$ cat src/rtl/pipe_gap_sampler.sv
// ---------------------------------------------------------------------------
// pipe_gap_sampler
//
// Purpose:
//   Consumer end of the random-byte interface. It samples the 8-bit random
//   stream, turns accepted samples into bounded pipe-gap Y coordinates, and
//   keeps them in a small prefetch FIFO for the pipe scroller. Out-of-range
//   samples are retried up to MAX_TRIES times; the last try always produces
//   a value by folding the sample back into range. Rejected samples and
//   player flaps are fed back to the generator through `change` to stir it.
//
// Ports:
//   clk        in   1   system clock
//   rst_n      in   1   asynchronous active-low reset
//   random_256 in   8   random byte from the generator (changes every cycle)
//   change     out  1   registered stir bit: flap | reject, one cycle later
//   flap       in   1   player flap level/pulse
//   pop        in   1   scroller consumes the FIFO head
//   gap_y      out 10   FIFO head value, meaningful only while gap_valid=1
//   gap_valid  out  1   FIFO not empty
//   reject_cnt out  8   saturating count of rejected samples
//
// Build option:
//   PIPE_GAP_STATS_EN - when defined, reject_cnt counts every rejected
//   sample (fallback samples included) and saturates at 255. When undefined
//   the counter is not built and reject_cnt is tied to 0.
//
// Handshake: gap_valid/pop act as valid/ready on the FIFO head. An entry is
// transferred on a rising clk edge where gap_valid=1 and pop=1; pop while
// gap_valid=0 has no effect. gap_y is stable until it is transferred.
// ---------------------------------------------------------------------------
module pipe_gap_sampler #(
    parameter int GAP_MIN   = 80,
    parameter int GAP_RANGE = 200,
    parameter int MAX_TRIES = 4,
    parameter int SKIP      = 3,
    parameter int FIFO_AW   = 2
) (
    input  logic        clk,
    input  logic        rst_n,
    input  logic [7:0]  random_256,
    output logic        change,
    input  logic        flap,
    input  logic        pop,
    output logic [9:0]  gap_y,
    output logic        gap_valid,
    output logic [7:0]  reject_cnt
);

    localparam int DEPTH = 1 << FIFO_AW;

    localparam logic [FIFO_AW:0] DEPTH_C     = (FIFO_AW+1)'(DEPTH);
    localparam logic [9:0]       GAP_MIN_C   = 10'(GAP_MIN);
    localparam logic [9:0]       GAP_RANGE_C = 10'(GAP_RANGE);
    localparam logic [3:0]       MAX_TRIES_C = 4'(MAX_TRIES);
    localparam logic [3:0]       SKIP_C      = 4'(SKIP);

    localparam logic [1:0] S_IDLE  = 2'd0;
    localparam logic [1:0] S_DRAW  = 2'd1;
    localparam logic [1:0] S_SKIPW = 2'd2;

    logic [1:0]         state;
    logic [3:0]         tries;
    logic [3:0]         skip_cnt;

    logic [9:0]         mem [DEPTH];
    logic [FIFO_AW-1:0] rd_ptr;
    logic [FIFO_AW-1:0] wr_ptr;
    logic [FIFO_AW:0]   count;

    logic [9:0]         sample_v;
    logic               accept;
    logic               last_try;
    logic               push;
    logic               do_pop;
    logic               reject_pulse;
    logic [9:0]         push_val;

    always_comb begin
        sample_v     = {2'b00, random_256};
        accept       = (sample_v < GAP_RANGE_C);
        last_try     = ((tries + 4'd1) == MAX_TRIES_C);
        push         = (state == S_DRAW) && (accept || last_try);
        reject_pulse = (state == S_DRAW) && !accept;
        // Fallback folds a rejected sample back into range; with
        // GAP_RANGE >= 128 the difference is always below GAP_RANGE.
        push_val     = accept ? (GAP_MIN_C + sample_v)
                              : (GAP_MIN_C + (sample_v - GAP_RANGE_C));
        do_pop       = pop && (count != '0);
    end

    // Sampling FSM: IDLE waits for FIFO space, DRAW takes one sample,
    // SKIPW lets the shift stream move on before the next sample.
    always_ff @(posedge clk or negedge rst_n) begin
        if (!rst_n) begin
            state    <= S_IDLE;
            tries    <= '0;
            skip_cnt <= '0;
        end else begin
            case (state)
                S_IDLE: begin
                    if (count < DEPTH_C) state <= S_DRAW;
                end
                S_DRAW: begin
                    if (push) tries <= '0;
                    else      tries <= tries + 4'd1;
                    skip_cnt <= SKIP_C;
                    state    <= S_SKIPW;
                end
                S_SKIPW: begin
                    if (skip_cnt == '0) state <= S_IDLE;
                    else                skip_cnt <= skip_cnt - 4'd1;
                end
                default: state <= S_IDLE;
            endcase
        end
    end

    // Prefetch FIFO. Pushes come only from DRAW, which is entered only when
    // not full, so no overflow guard is needed on the write side.
    always_ff @(posedge clk or negedge rst_n) begin
        if (!rst_n) begin
            for (int i = 0; i < DEPTH; i++) mem[i] <= '0;
            rd_ptr <= '0;
            wr_ptr <= '0;
            count  <= '0;
        end else begin
            if (push) begin
                mem[wr_ptr] <= push_val;
                wr_ptr      <= wr_ptr + 1'b1;
            end
            if (do_pop) rd_ptr <= rd_ptr + 1'b1;
            case ({push, do_pop})
                2'b10:   count <= count + 1'b1;
                2'b01:   count <= count - 1'b1;
                default: count <= count;
            endcase
        end
    end

    assign gap_y     = mem[rd_ptr];
    assign gap_valid = (count != '0);

    always_ff @(posedge clk or negedge rst_n) begin
        if (!rst_n) change <= 1'b0;
        else        change <= flap | reject_pulse;
    end

`ifdef PIPE_GAP_STATS_EN
    logic [7:0] rej_q;
    always_ff @(posedge clk or negedge rst_n) begin
        if (!rst_n)                              rej_q <= '0;
        else if (reject_pulse && rej_q != 8'hFF) rej_q <= rej_q + 8'd1;
    end
    assign reject_cnt = rej_q;
`else
    assign reject_cnt = 8'd0;
`endif

endmodule

$ cat config.mk
export PLATFORM = asap7
export DESIGN_NAME = pipe_gap_sampler
export DESIGN_NICKNAME = d
export VERILOG_FILES = /design/src/rtl/pipe_gap_sampler.sv
export SDC_FILE = /design/constraint.sdc
export NUM_CORES = 1
export LEC_CHECK = 0
export ABC_AREA = 1
export BUFFER_PORTS_ARGS = -buffer_cell BUFx2_ASAP7_75t_R
export CORE_ASPECT_RATIO = 0.9
export CORE_MARGIN = 1
export CORE_UTILIZATION = 29
export CORNER = TC
export CTS_CLUSTER_DIAMETER = 10
export CTS_CLUSTER_SIZE = 12
export DETAILED_ROUTE_END_ITERATION = 10
export GPL_TIMING_DRIVEN = 0
export PLACE_DENSITY = 0.53
export SETUP_SLACK_MARGIN = 10.0
export SYNTH_ARGS = -nofsm -noshare
export SYNTH_HDL_FRONTEND = slang
export SYNTH_SLANG_ARGS = --single-unit
$ cat constraint.sdc
# times in ps, capacitances in fF
create_clock -name clk -period 755 [get_ports clk]
set_clock_uncertainty 5 [all_clocks]
set_input_delay 37.75 -clock clk [delete_from_list [all_inputs] [get_ports clk]]
set_output_delay 37.75 -clock clk [all_outputs]
set_load 2 [all_outputs]
$ cat asap7_excerpts/config.mk
# Excerpt of asap7/config.mk
# A value set with ?= is a default, which the design's own settings replace.
export DONT_USE_CELLS          = *x1p*_ASAP7* *xp*_ASAP7*
export DONT_USE_CELLS          += SDF* ICG*
export IO_PLACER_H             ?= M4
export IO_PLACER_V             ?= M5
export PLACE_DENSITY ?= 0.60
export MIN_ROUTING_LAYER       ?= M2
export MIN_CLK_ROUTING_LAYER   ?= M4
export MAX_ROUTING_LAYER       ?= M7
$ cat asap7_excerpts/tech.lef
# Excerpt of asap7/lef/asap7_tech_1x_201209.lef
LAYER M1
  TYPE ROUTING ;
  DIRECTION VERTICAL ;
  PITCH 0.036 ;
  WIDTH 0.018 ;
END M1
LAYER M2
  TYPE ROUTING ;
  DIRECTION HORIZONTAL ;
  WIDTH 0.018 ;
  PITCH 0.045 0.036 ;
END M2
LAYER M3
  TYPE ROUTING ;
  DIRECTION VERTICAL ;
  PITCH 0.036 ;
  WIDTH 0.018 ;
END M3
LAYER M4
  TYPE ROUTING ;
  DIRECTION HORIZONTAL ;
  PITCH 0.048 ;
  WIDTH 0.024 ;
END M4
LAYER M5
  TYPE ROUTING ;
  DIRECTION VERTICAL ;
  PITCH 0.048 ;
  WIDTH 0.024 ;
END M5
LAYER M6
  TYPE ROUTING ;
  DIRECTION HORIZONTAL ;
  PITCH 0.064 ;
  WIDTH 0.032 ;
END M6
LAYER M7
  TYPE ROUTING ;
  DIRECTION VERTICAL ;
  PITCH 0.064 ;
  WIDTH 0.032 ;
  TYPE ROUTING ;
  DIRECTION VERTICAL ;
END M7
# Excerpt of asap7/lef/asap7sc7p5t_28_R_1x_220121a.lef
SITE asap7sc7p5t
  CLASS CORE ;
  SIZE 0.054 BY 0.270 ;
END asap7sc7p5t
$ cat asap7_excerpts/setRC.tcl
# Excerpt of asap7/setRC.tcl
# Resistance in kohm and capacitance in fF, per um of wire. Final timing uses extracted values instead.
set_layer_rc -layer M2 -resistance 4.62311E-02 -capacitance 1.84542E-01
set_layer_rc -layer M3 -resistance 3.63251E-02 -capacitance 1.53955E-01
set_layer_rc -layer M4 -resistance 2.03083E-02 -capacitance 1.89434E-01
set_layer_rc -layer M5 -resistance 1.93005E-02 -capacitance 1.71593E-01
set_layer_rc -layer M6 -resistance 1.18619E-02 -capacitance 1.76146E-01
set_layer_rc -layer M7 -resistance 1.25311E-02 -capacitance 1.47030E-01
set_wire_rc -signal -resistance 3.23151E-02 -capacitance 1.73323E-01
set_wire_rc -clock -resistance 5.13971E-02 -capacitance 1.44549E-01
$ cat asap7_excerpts/cells.lib
/* Parts of the Liberty data used for synthesis and timing (excerpt, values as in the source). It
   holds, for a selection of cell families, the type with the most total area after synthesis of the
   first run. It also covers part of the worst setup path after synthesis of the first run. Delay
   tables are given for some arcs of that path. Where several tables fit an arc's edges, the slowest
   sets its delay; tables that set no delay on this path are left out. All files have the units and
   conditions of the first. Other cells, attributes and tables are omitted. */
/* asap7/lib/NLDM/asap7sc7p5t_AO_RVT_TT_nldm_211120.lib.gz */
library (asap7sc7p5t_AO_RVT_TT_nldm_211120) {
  delay_model : table_lookup;
  capacitive_load_unit (1,ff);
  leakage_power_unit : "1pW";
  time_unit : "1ps";
  voltage_unit : "1V";
  nom_temperature : 25;
  nom_voltage : 0.7;
  operating_conditions (PVT_0P7V_25C) {
    process : 1;
    temperature : 25;
    voltage : 0.7;
  }
  lu_table_template (delay_template_7x7_x1) {
    variable_1 : input_net_transition;
    variable_2 : total_output_net_capacitance;
  }
  cell (AO21x1_ASAP7_75t_R) {
    area : 0.08748;
    leakage_power () {
      value : 121.333;
    }
    pin (Y) {
      direction : output;
      function : "(A1 * A2) + (B)";
    }
    pin (A1) {
      direction : input;
      capacitance : 0.556025;
    }
    pin (A2) {
      direction : input;
      capacitance : 0.57002;
    }
    pin (B) {
      direction : input;
      capacitance : 0.570737;
    }
  }
  cell (AOI21x1_ASAP7_75t_R) {
    area : 0.11664;
    pin (Y) {
      direction : output;
      function : "(!A1 * !B) + (!A2 * !B)";
      timing () {
        related_pin : "B";
        timing_sense : negative_unate;
        timing_type : combinational;
        when : "(A1 * !A2)";
        cell_rise (delay_template_7x7_x1) {
          index_1 ("5, 10, 20, 40, 80, 160, 320");
          index_2 ("0.36, 0.72, 1.44, 2.88, 5.76, 11.52, 23.04");
          values ( \
            "8.80199, 10.2761, 13.1697, 18.8431, 30.0584, 52.3643, 96.8933", \
            "10.3047, 11.7541, 14.7002, 20.4118, 31.6265, 53.9589, 98.4339", \
            "13.0771, 14.8806, 17.9231, 23.5692, 34.8207, 57.2122, 101.641", \
            "16.8376, 19.17, 23.2923, 30.0869, 41.5055, 63.7484, 108.211", \
            "21.7051, 24.8988, 30.3837, 39.5375, 54.1464, 77.5279, 121.396", \
            "28.1571, 32.4026, 39.7459, 52.1511, 71.3536, 102.296, 149.052", \
            "36.7224, 42.3474, 52.0501, 68.4358, 94.4841, 135.466, 197.9" \
          );
        }
      }
    }
    pin (A1) {
      direction : input;
      capacitance : 1.11252;
    }
    pin (A2) {
      direction : input;
      capacitance : 0.963289;
    }
    pin (B) {
      direction : input;
      capacitance : 1.13437;
    }
  }
}
/* asap7/lib/NLDM/asap7sc7p5t_INVBUF_RVT_TT_nldm_220122.lib.gz */
library (asap7sc7p5t_INVBUF_RVT_TT_nldm_211120) {
  lu_table_template (delay_template_7x7_x1) {
    variable_1 : input_net_transition;
    variable_2 : total_output_net_capacitance;
  }
  cell (BUFx12f_ASAP7_75t_R) {
    area : 0.26244;
    pin (Y) {
      direction : output;
      function : "A";
      timing () {
        related_pin : "A";
        timing_sense : positive_unate;
        timing_type : combinational;
        cell_rise (delay_template_7x7_x1) {
          index_1 ("5, 10, 20, 40, 80, 160, 320");
          index_2 ("5.76, 11.52, 23.04, 46.08, 92.16, 184.32, 368.64");
          values ( \
            "15.1862, 17.7752, 22.2719, 30.6077, 46.8387, 79.0733, 143.455", \
            "16.961, 19.547, 24.0485, 32.4115, 48.6556, 80.9249, 145.258", \
            "20.194, 22.7676, 27.2723, 35.6106, 51.8465, 84.1, 148.491", \
            "25.062, 27.7024, 32.2982, 40.6709, 56.8764, 89.1262, 153.534", \
            "31.7529, 34.5034, 39.1339, 47.5545, 63.868, 96.2138, 160.479", \
            "40.5799, 43.5814, 48.4611, 56.9025, 73.1442, 105.411, 169.9", \
            "51.7309, 55.1891, 60.4784, 69.1332, 85.4139, 117.54, 181.874" \
          );
        }
      }
    }
    pin (A) {
      direction : input;
      capacitance : 2.34288;
    }
  }
}
/* asap7/lib/NLDM/asap7sc7p5t_SEQ_RVT_TT_nldm_220123.lib */
library (asap7sc7p5t_SEQ_RVT_TT_nldm_220123) {
  cell (DFFASRHQNx1_ASAP7_75t_R) {
    area : 0.37908;
    leakage_power () {
      value : 288.555;
    }
    pin (QN) {
      direction : output;
      function : "IQN";
    }
    pin (CLK) {
      direction : input;
      capacitance : 0.462899;
    }
    pin (D) {
      direction : input;
      capacitance : 0.561679;
    }
    pin (RESETN) {
      direction : input;
      capacitance : 0.73979;
    }
    pin (SETN) {
      direction : input;
      capacitance : 1.07945;
    }
    ff (IQN,IQNN) {
      clear : "!SETN";
      clocked_on : "CLK";
      next_state : "!D";
      preset : "!RESETN";
    }
  }
}
/* asap7/lib/NLDM/asap7sc7p5t_SIMPLE_RVT_TT_nldm_211120.lib.gz */
library (asap7sc7p5t_SIMPLE_RVT_TT_nldm_211120) {
  cell (NAND2x1_ASAP7_75t_R) {
    area : 0.08748;
    leakage_power () {
      value : 91.2355;
    }
    pin (Y) {
      direction : output;
      function : "(!A) + (!B)";
    }
    pin (A) {
      direction : input;
      capacitance : 0.990183;
    }
    pin (B) {
      direction : input;
      capacitance : 0.990331;
    }
  }
  cell (NOR2x1_ASAP7_75t_R) {
    area : 0.08748;
    leakage_power () {
      value : 82.0628;
    }
    pin (Y) {
      direction : output;
      function : "(!A * !B)";
    }
    pin (A) {
      direction : input;
      capacitance : 1.00136;
    }
    pin (B) {
      direction : input;
      capacitance : 1.01718;
    }
  }
}
The excerpt's cells in the synthesized netlist of the first run
- cells by type (cell type ; number ; area (um^2)):
    DFFASRHQNx1 ; 54 ; 20.470
    AO21x1 ; 66 ; 5.774
    NOR2x1 ; 38 ; 3.324
    NAND2x1 ; 26 ; 2.274
    AOI21x1 ; 12 ; 1.400
    BUFx12f ; 2 ; 0.525
    types not in the excerpt (23) ; 94 ; 8.865
    total ; 292 ; 42.632

Cell delays on the worst setup path before layout of the first run
No wires, ideal clock.
- kind: register to register
- launch clock arrival: 0.0 ps
- arc by arc (cell type ; arc ; transitions ; input slew (ps) ; load capacitance (fF) ; cell delay (ps)):
    DFFASRHQNx1 ; CLK -> QN ; rise -> fall ; 0.0 ; 2.11 ; 60.7
    INVx1 ; A -> Y ; fall -> rise ; 32.6 ; 0.99 ; 15.9
    NAND2x1 ; B -> Y ; rise -> fall ; 17.8 ; 5.19 ; 23.6
    AOI21x1 ; B -> Y ; fall -> rise ; 36.9 ; 11.26 ; 61.7
    INVx6 ; A -> Y ; rise -> fall ; 103.0 ; 9.26 ; 25.9
    NOR2x2 ; B -> Y ; fall -> rise ; 30.8 ; 8.45 ; 30.5
    BUFx12f ; A -> Y ; rise -> rise ; 44.0 ; 7.15 ; 26.4
    NOR2x1 ; B -> Y ; rise -> fall ; 11.6 ; 0.57 ; 9.0
    AO21x2 ; B -> Y ; fall -> fall ; 13.8 ; 0.56 ; 25.5
- arrival: 279.0 ps
- data required time: 741.6 ps
- slack: 462.6 ps

==> results.json, run 1 <==
{
  "status": "finished clean",
  "track_usage_pct": 5.36,
  "post-route-util_pct": 35.1,
  "drtIter0Drc": 63,
  "yosysSeqAreaShare_pct": 48.0,
  "finalHoldViolCount": 0,
  "drc": 0,
  "grt_overflow": 0,
  "fin_tns_setup_ps": 0,
  "routedWlPerCell_um": 1.78,
  "syn-cell-area_sq_um": 42.6,
  "synth_cell_types": 29,
  "critPathLaunchType": "flip-flop",
  "syn_to_final_growth_pct": 18.9,
  "power.leakage_uw": 0.0314,
  "antenna_cells": 0,
  "whs_ps": 6.08,
  "period_share_pct": 47.1,
  "num_vias": 2823,
  "cts_max_level": 2,
  "drv_slew": 0,
  "avgSynthCellArea_sq_um": 0.146,
  "die_h_um": 13.5,
  "p_int_uw": 281,
  "final_layout_size_suffix_gt1_share_pct": 23.0,
  "timing.slew.headroom_pct": 23.7,
  "dieArea_sq_um": 200,
  "worst_pin_slew_ps": 244,
  "grt_pass1_vias": 2631,
  "multiInputGateArea_sq_um": 19.1,
  "seqPwrFrac_pct": 37.3,
  "clkTransAtPathRegs_ps": 28,
  "wl_m3_um": 385,
  "pin_count": 32,
  "core-area_sq_um": 145,
  "cts_tree": "built",
  "cts_root_buffer": "BUFx4",
  "p_sw_uw": 177,
  "path_class": "flip-flop to output port",
  "initial_utilization_pct": 29.5,
  "rsz0062_at_grt": "no",
  "cts_sinks": 54,
  "grt_first_pass_wirelength_um": 1340,
  "synthCells": 292,
  "pwr-share-clk_pct": 11.4,
  "setup_viol": 0,
  "power.density_mw_per_mm2": 9040,
  "drt-pass1-iter-count": 3,
  "cts-buffers-inserted": 5,
  "drv_cap": 0,
  "max_freq_mhz": 2810,
  "drt_wl_total_um": 840,
  "worstPathRequired_ps": 712,
  "port_buffers": 22,
  "hp-class": "primary input to flip-flop",
  "ys_warn_count": 1,
  "cts_max_path_buffers": 2,
  "arrival_ps": 313,
  "final_nets": 398,
  "wl_m2_um": 371,
  "postCtsSetupBuffers": 0,
  "p_comb_share_pct": 51.3,
  "switching_share_pct": 38.7,
  "via_per_inst": 5.99,
  "worstSkewPairLatency_ps": 59,
  "wl_m4_um": 68,
  "rows": 42,
  "ys_ff_latch": 54,
  "fillers": 698,
  "peakVddDrop_uv": 1610,
  "ant_nets": 0,
  "grt_max_degree": 55,
  "cp_max_fo": 10,
  "die_w_um": 14.8,
  "fin_crit_ps": 355,
  "hpwlAfterDp_um": 574,
  "register_area_sq_um": 20.5,
  "globalplace.congestion": 0.549,
  "end_kind": "output port"
}
metal layers:
metal	track usage [%]	part of all wire, %	up-vias
M4	1.78	8.1	17
M7	0	0	-
M2	13.5	44	1605
M5	0.964	1.8	0
M6	0	0	0
M3	10.0	46	131
M1	-	-	1070
flip-flops by register name (all words and copies together), names as in the netlist:
name / flops
change: 1
count: 3
mem: 36
rd_ptr: 2
skip_cnt: 4
state: 2
tries: 4
wr_ptr: 2
layout by cell type (no fill, tap or decap), types with 2 or more instances in the layout:
cell	n
BUFx12f	2
NAND2x1	26
BUFx2	40
AND3x1	4
OA21x2	10
OR2x2	2
AOI21x1	12
AO21x1	66
BUFx6f	2
BUFx4	5
AOI22x1	2
TIELOx1	9
XOR2x2	8
OA211x2	2
NOR2x1	38
BUFx8	3
AND2x2	4
OAI21x1	5
INVx1	22
OR3x1	2
NAND3x1	2
TIEHIx1	54
NOR2x2	4
AO21x2	2
XNOR2x2	2
DFFASRHQNx1	54
worst max-delay path, stage by stage, from the launching register on:
cell         delay, ps
DFFASRHQNx1         57
BUFx2               35
INVx1               42
BUFx2               49
AO21x1              31
NAND2x1             14
BUFx2               22
stage by stage:
stage	cell area, sq um	std cells	power (uW)	setup WS [ps]
after CTS	50.7	471	461	400
after floorplan	45.3	353	367	463
after global placement	49.4	459	408	430
after detailed placement	49.4	459	410	427
final	50.7	471	458	400
after global routing	50.7	471	477	385
final timing paths:
kind	start	end	slack (ps)	cells past startpoint
min reg2reg	skip_cnt[0]$_DFFE_PN0P_	skip_cnt[0]$_DFFE_PN0P_	56	1
min	flap	change$_DFF_PN0_	6	3
max reg2reg	state[0]$_DFFE_PN0P_	mem[15]$_DFFE_PN0P_	425	7
max	rd_ptr[1]$_DFFE_PN0P_	gap_y[8]	400	6
min in group asynchronous	rst_n	mem[22]$_DFFE_PN0P_	16	1
max in group asynchronous	rst_n	count[1]$_DFFE_PN0P_	678	1
cell usage after synthesis (all sizes together):
cell type / count / share of area (%)
AND2: 4 / 0.82
AND3: 4 / 0.82
AO21: 68 / 14
AO22: 1 / 0.31
AOI21: 12 / 3.3
AOI22: 2 / 0.68
BUF: 18 / 4.3
DFFASRHQN: 54 / 48
INV: 24 / 2.7
NAND2: 27 / 5.7
NAND3: 2 / 0.75
NOR2: 42 / 9.2
NOR3: 1 / 0.38
OA21: 10 / 2.4
OA211: 2 / 0.55
OAI21: 5 / 1.4
OR2: 2 / 0.41
OR3: 2 / 0.41
TIEHI: 1 / 0.10
TIELO: 1 / 0.10
XNOR2: 2 / 0.75
XOR2: 8 / 3.0
power by group through the flow:
stage                     registers, uW  logic [uW]  clock network [uW]
after floorplan                     170         197                   0
after CTS                           171         237                53.1
after detailed placement            174         236                   0
after global routing                174         248                55.8
after global placement              174         234                   0
final                               171         235                52.1
layout make-up:
cell class | instances | area share, %
sequential | 54 | 40.4
clock buffer | 8 | 2.04
buffer | 18 | 3.62
timing repair buffer | 26 | 3.74
multi-input combinational | 194 | 37.7
tap | 84 | 4.83
inverter | 24 | 2.24
tie | 63 | 5.44
cell families (layout without fill, tap and decap cells):
| kind of cell | Yosys count | in the layout | share of synthesized area, % |
|---|---|---|---|
| flops | 54 | 54 | 48.0 |
| other cells | 2 | 63 | 0.205 |
| compound gates | 100 | 100 | 22.6 |
| xor+xnor | 10 | 10 | 3.76 |
| buf+inv | 42 | 76 | 6.98 |
| simple gates | 84 | 84 | 18.4 |
what timing repair did:
item	in CTS	in global routing
hold buffers	4	0
hold endpoints to repair	13	0
resized for setup	0	0
No activity file was read; power rests on OpenSTA's default activity.
==> run 2: changes to the inputs <==
Settings changed: PLACE_DENSITY 0.53 to 0.55.
Clock period 755 ps to 296 ps, I/O delays scaled along.
==> run 2 against run 1 <==
The run now ends with negative hold slack unresolved. Non-clock buffer count is 26 higher. Clock-buffer cell count is 1 lower. Core utilization is 1.7 points higher. Power grew to 2.6 times the previous value. Sequential share of layout area is 1.9 points lower. Final cell count is 5.5% higher. Critical path type is now flip-flop to flip-flop.
==> results.json, run 2 (synthesized netlist as in run 1, its figures left out) <==
{
  "drc": 0,
  "syn_to_final_growth_pct": 24.7,
  "die_w_um": 14.8,
  "cts_max_path_buffers": 2,
  "m4_usage_pct": 1.72,
  "path_class": "flip-flop to flip-flop",
  "cts-buffers-inserted": 5,
  "clkTransAtPathRegs_ps": 31,
  "period_share_pct": 94.5,
  "grt_use_m2_pct": 13.7,
  "drtIter0Drc": 49,
  "port_buffers": 22,
  "final_nets": 424,
  "cts_sinks": 54,
  "via_per_inst": 5.88,
  "reg2reg_from": "tries[0]$_DFFE_PN0P_",
  "ant_nets": 0,
  "largest_reg_flops": 36,
  "finalHoldViolCount": 4,
  "power.density_mw_per_mm2": 22800,
  "timing.slew.headroom_pct": 18.1,
  "antenna_cells": 0,
  "globalplace.congestion": 0.537,
  "grt_first_pass_wirelength_um": 1290,
  "pin_count": 32,
  "num_vias": 2921,
  "mostFrequentLayoutCell": "AO21x1",
  "drv_cap": 0,
  "track_usage_pct": 5.13,
  "core-area_sq_um": 145,
  "max_freq_mhz": 3570,
  "grt_pass1_vias": 2545,
  "status": "finished with violations",
  "initial_utilization_pct": 29.5,
  "rows": 42,
  "drv_slew": 0,
  "final_cell_mix": "66 x AO21x1, 54 x DFFASRHQNx1, 54 x TIEHIx1",
  "hpwlAfterDp_um": 566,
  "top_register": "mem",
  "grt_overflow": 0,
  "use_m3_pct": 9.03,
  "hp-class": "primary input to async pin",
  "cts_max_level": 2,
  "worstPathRequired_ps": 335,
  "routedWlPerCell_um": 1.67,
  "setup_viol": 0,
  "drt-pass1-iter-count": 3,
  "fin_crit_ps": 280,
  "startpoint": "tries[0]$_DFFE_PN0P_",
  "cts_tree": "built",
  "drt_wl_total_um": 832,
  "worstSkewPairLatency_ps": 60,
  "final_layout_size_suffix_gt1_share_pct": 28.8,
  "arrival_ps": 318,
  "grt_max_degree": 55,
  "cts_root_buffer": "BUFx4",
  "largestRegisters": "mem x36, skip_cnt x4, tries x4",
  "worst_pin_slew_ps": 262,
  "rsz0062_at_grt": "yes",
  "end_kind": "flip-flop",
  "peakVddDrop_uv": 4330,
  "violations": "negative hold slack",
  "die_h_um": 13.5,
  "power.leakage_uw": 0.0354,
  "post-route-util_pct": 36.8,
  "cp_max_fo": 10,
  "dieArea_sq_um": 200,
  "whs_ps": -1.66,
  "critPathLaunchType": "flip-flop",
  "total_power_uw": 1210,
  "busiest_layer": "M2"
}
==> run 2: cell types whose count changed in the layout (fill, tap and decap cells not counted), moves of 2 or more <==
| cell | before | now |
|---|---|---|
| BUFx2 | 40 | 44 |
| BUFx3 | 0 | 19 |
| BUFx8 | 3 | 1 |
| BUFx6f | 2 | 5 |
| INVx1 | 22 | 20 |
==> run 2: path summary, 6_finish.rpt <==
path | cells past startpoint | to | slack [ps]
max in group asynchronous | 2 | count[0]$_DFFE_PN0P_ | 222
min | 2 | mem[21]$_DFFE_PN0P_ | -2
min in group clk | 4 | mem[37]$_DFFE_PN0P_ | -0.7
max | 8 | mem[38]$_DFFE_PN0P_ | 16
min reg2reg | 1 | skip_cnt[0]$_DFFE_PN0P_ | 55
max reg2reg | 8 | mem[38]$_DFFE_PN0P_ | 16
==> run 2: cell type report <==
| class | count | area [sq um] |
|---|---|---|
| plain buffers | 18 | 2.06 |
| multi-input cells | 194 | 19.2 |
| clock buffers | 7 | 0.889 |
| tie cells | 63 | 2.76 |
| fillers | 719 | 91.3 |
| inverters | 24 | 1.18 |
| flip-flops and latches | 54 | 20.5 |
| well taps | 84 | 2.45 |
| clock inverters | 1 | 0.0875 |
| repair buffers | 52 | 4.07 |
==> run 2: timing repair <==
item | in CTS | in global routing
hold buffers | 11 | 0
hold endpoints to repair | 24 | 0
gates resized for setup | 10 | 2
endpoints found under the setup margin | 49 | 30
pin swaps | 0 | 0
setup buffers | 1 | 18
==> run 2: routing by layer <==
layer / routed length [um] / part of all wire, %
M2: 384 / 46
M5: 13 / 1.6
M7: 0 / 0
M6: 0 / 0
M4: 72 / 8.7
M3: 362 / 44
==> run 2: report_power, final <==
group          total, uW  switching, uW  internal (uW)
registers            437           78.8            358
logic                648            317            330
clock network        129           70.7           57.9
==> run 2: through the flow <==
step                      cells  area [sq um]  hold WS (ps)  setup WS [ps]  TNS, ps
final                       497          53.2         -1.66           16.2        0
after global routing        497          53.2        -0.216           6.66        0
after CTS                   479          51.6         0.801           12.2        0
after detailed placement    459          49.5          32.9          -21.9     -615
after global placement      459          49.5          32.7          -20.3     -576
after floorplan             353          45.4         -11.4           6.70        0
==> run 2: critical path, cell delays in order, from the launching register on <==
cell and delay [ps]:
DFFASRHQNx1 71, NOR2x1 24, NAND2x1 23, AOI21x1 24, INVx6 22, NOR2x2 30
BUFx12f 31, NOR2x1 11, AO21x2 17
==> run 3: changes to the inputs <==
Settings changed: CORE_UTILIZATION 29 to 58, PLACE_DENSITY 0.55 to 0.86.
Clock period 296 ps to 330 ps, I/O delays scaled along.
==> run 3 against run 2 <==
The flow now finishes without violations. Die area is 44% lower. First-iteration DRC count is 45% higher. Combinational power is 16% lower. Clock-buffer cell count is 1 lower. Register-to-register slack better by 24 ps. Final area is 5.4% lower. Critical path depth is 2 lower. Critical endpoint is now gap_y[6]. Highest routed layer unchanged.
==> results.json, run 3 (synthesized netlist as in run 1, its figures left out) <==
{
  "fin_crit_ps": 305,
  "crit_path_frequent_cell": "BUFx2",
  "hp-class": "primary input to flip-flop",
  "timing.slew.headroom_pct": 25.1,
  "die_h_um": 10.1,
  "largestRegisters": "mem x36, skip_cnt x4, tries x4",
  "dieArea_sq_um": 112,
  "ant_nets": 0,
  "cts_sinks": 54,
  "max_freq_mhz": 3280,
  "drv_cap": 0,
  "power.leakage_uw": 0.0315,
  "crit_chain": "BUFx2 > INVx3 > BUFx3 > AO21x1 > NAND2x1 > BUFx2",
  "power.density_mw_per_mm2": 20300,
  "critPathLaunchType": "flip-flop",
  "cp_max_fo": 10,
  "r2r_setup_slack_ps": 40,
  "switching_share_pct": 40.3,
  "clkTransAtPathRegs_ps": 48,
  "track_usage_pct": 8.88,
  "fin_tns_setup_ps": 0,
  "slowest_stage": "DFFASRHQNx1",
  "top_register": "mem",
  "hpwlAfterDp_um": 556,
  "grt_first_pass_wirelength_um": 1260,
  "min_to": "count[1]$_DFFE_PN0P_",
  "rr_worst_depth": 7,
  "worstSkewPairLatency_ps": 59,
  "p_sw_uw": 411,
  "antenna_cells": 0,
  "grt_max_degree": 55,
  "register_area_sq_um": 20.5,
  "mostFrequentLayoutCell": "AO21x1",
  "drc": 0,
  "finalHoldViolCount": 0,
  "via_per_inst": 6.42,
  "globalplace.congestion": 0.547,
  "num_vias": 2921,
  "cts_root_buffer": "BUFx2",
  "drv_slew": 0,
  "final_nets": 408,
  "seqPwrFrac_pct": 38.3,
  "reg2reg_from": "state[0]$_DFFE_PN0P_",
  "peakVddDrop_uv": 5030,
  "dp_cells": 433,
  "p_comb_share_pct": 53.6,
  "stdcell_count": 455,
  "pwr-share-clk_pct": 8.1,
  "cts_max_path_buffers": 2,
  "path_class": "flip-flop to output port",
  "period_share_pct": 92.5,
  "worst_pin_slew_ps": 240,
  "final_layout_size_suffix_gt1_share_pct": 25.2,
  "largest_reg_flops": 36,
  "syn_to_final_growth_pct": 18.0,
  "wl_m4_um": 83,
  "rsz0062_at_grt": "no",
  "wl_m2_um": 272,
  "core-area_sq_um": 70.2,
  "cts-buffers-inserted": 5,
  "holdPathStages": 4,
  "drt-pass1-iter-count": 4,
  "rr_endpoint": "mem[23]$_DFFE_PN0P_",
  "rows": 29,
  "final_cell_mix": "66 x AO21x1, 54 x DFFASRHQNx1, 54 x TIEHIx1",
  "status": "finished clean",
  "initial_utilization_pct": 60.7,
  "arrival_ps": 284,
  "cts_max_level": 2,
  "fillers": 355,
  "worstHoldStart": "pop",
  "wl_m3_um": 403,
  "critPathTopFamily": "buffers and inverters",
  "die_w_um": 11.0,
  "end_kind": "output port",
  "cp_slowest_stage_delay_ps": 62,
  "setup_viol": 0,
  "grt_pass1_vias": 2603,
  "multiInputGateArea_sq_um": 19.1,
  "cp_num_buf_inv": 4,
  "worstPathRequired_ps": 309,
  "total_power_uw": 1020,
  "cts_tree": "built",
  "grt_overflow": 0,
  "pin_count": 32,
  "drtIter0Drc": 71,
  "drt_wl_total_um": 781,
  "routedWlPerCell_um": 1.72,
  "port_buffers": 22,
  "p_int_uw": 610
}
run 3: cell types whose count changed in the layout (fill, tap and decap cells not counted), sizes merged:
cell,before,now
BUF,77,60
INV,25,26
run 3: cell type report:
type	instances	area share, %
multi-input cells	194	38.0
clock buffers	6	0.870
clock inverters	2	0.319
inverters	24	2.32
repair buffers	36	5.25
tie cells	63	5.48
plain buffers	18	3.71
well taps	58	3.36
flip-flops and latches	54	40.7
run 3: routing by layer:
layer	vias up	part of all wire, %	GRT usage (%)
M7	-	0	0
M6	0	0	0
M5	0	2.7	2.07
M4	24	11	2.09
M3	219	52	19.0
M2	1588	35	19.9
M1	1090	-	-
run 3: worst max-delay path by stage:
stage	startpoint	slack, ps	endpoint	cells after the start
floorplan	state[0]$_DFFE_PN0P_	38	mem[38]$_DFFE_PN0P_	8
global placement	state[0]$_DFFE_PN0P_	12	mem[13]$_DFFE_PN0P_	7
detailed placement	state[0]$_DFFE_PN0P_	8	mem[24]$_DFFE_PN0P_	7
CTS	rd_ptr[1]$_DFFE_PN0P_	13	gap_y[6]	6
global route	rd_ptr[1]$_DFFE_PN0P_	14	gap_y[5]	6
finish	rd_ptr[1]$_DFFE_PN0P_	25	gap_y[6]	6
run 3: what timing repair did:
item / in CTS / in global routing
hold buffers: 11 / 2
resized for setup: 1 / 3
endpoints found under the setup margin: 41 / 9
setup buffers: 1 / 0
endpoints found under the hold margin: 54 / 4
pin swaps: 0 / 0
run 3: metrics by stage:
stage	area, sq um	hold WS [ps]	setup WS [ps]	utilization [%]
2_1_floorplan	45.3	-9.66	37.6	-
3_3_place_gp	48.6	34.1	12.3	69.2
3_5_place_dp	48.6	34.2	8.49	69.2
4_1_cts	50.1	0.664	13.5	71.4
5_1_grt	50.3	2.43	14.1	71.6
6_report	50.3	1.59	24.9	71.6
run 3: worst reg2reg max path: stages (launching register included):
cell,delay [ps]
DFFASRHQNx1,76
INVx1,17
NAND2x1,26
AOI21x1,38
INVx6,20
NOR2x2,33
BUFx6f,35
AO21x1,22
run 3: power by group through the flow:
stage          logic (uW)  registers (uW)  clock network, uW
2_1_floorplan         451             389                  0
3_3_place_gp          530             395                  0
3_5_place_dp          537             398                  0
4_1_cts               543             391               82.9
5_1_grt               571             397               87.9
6_report              547             391               82.3
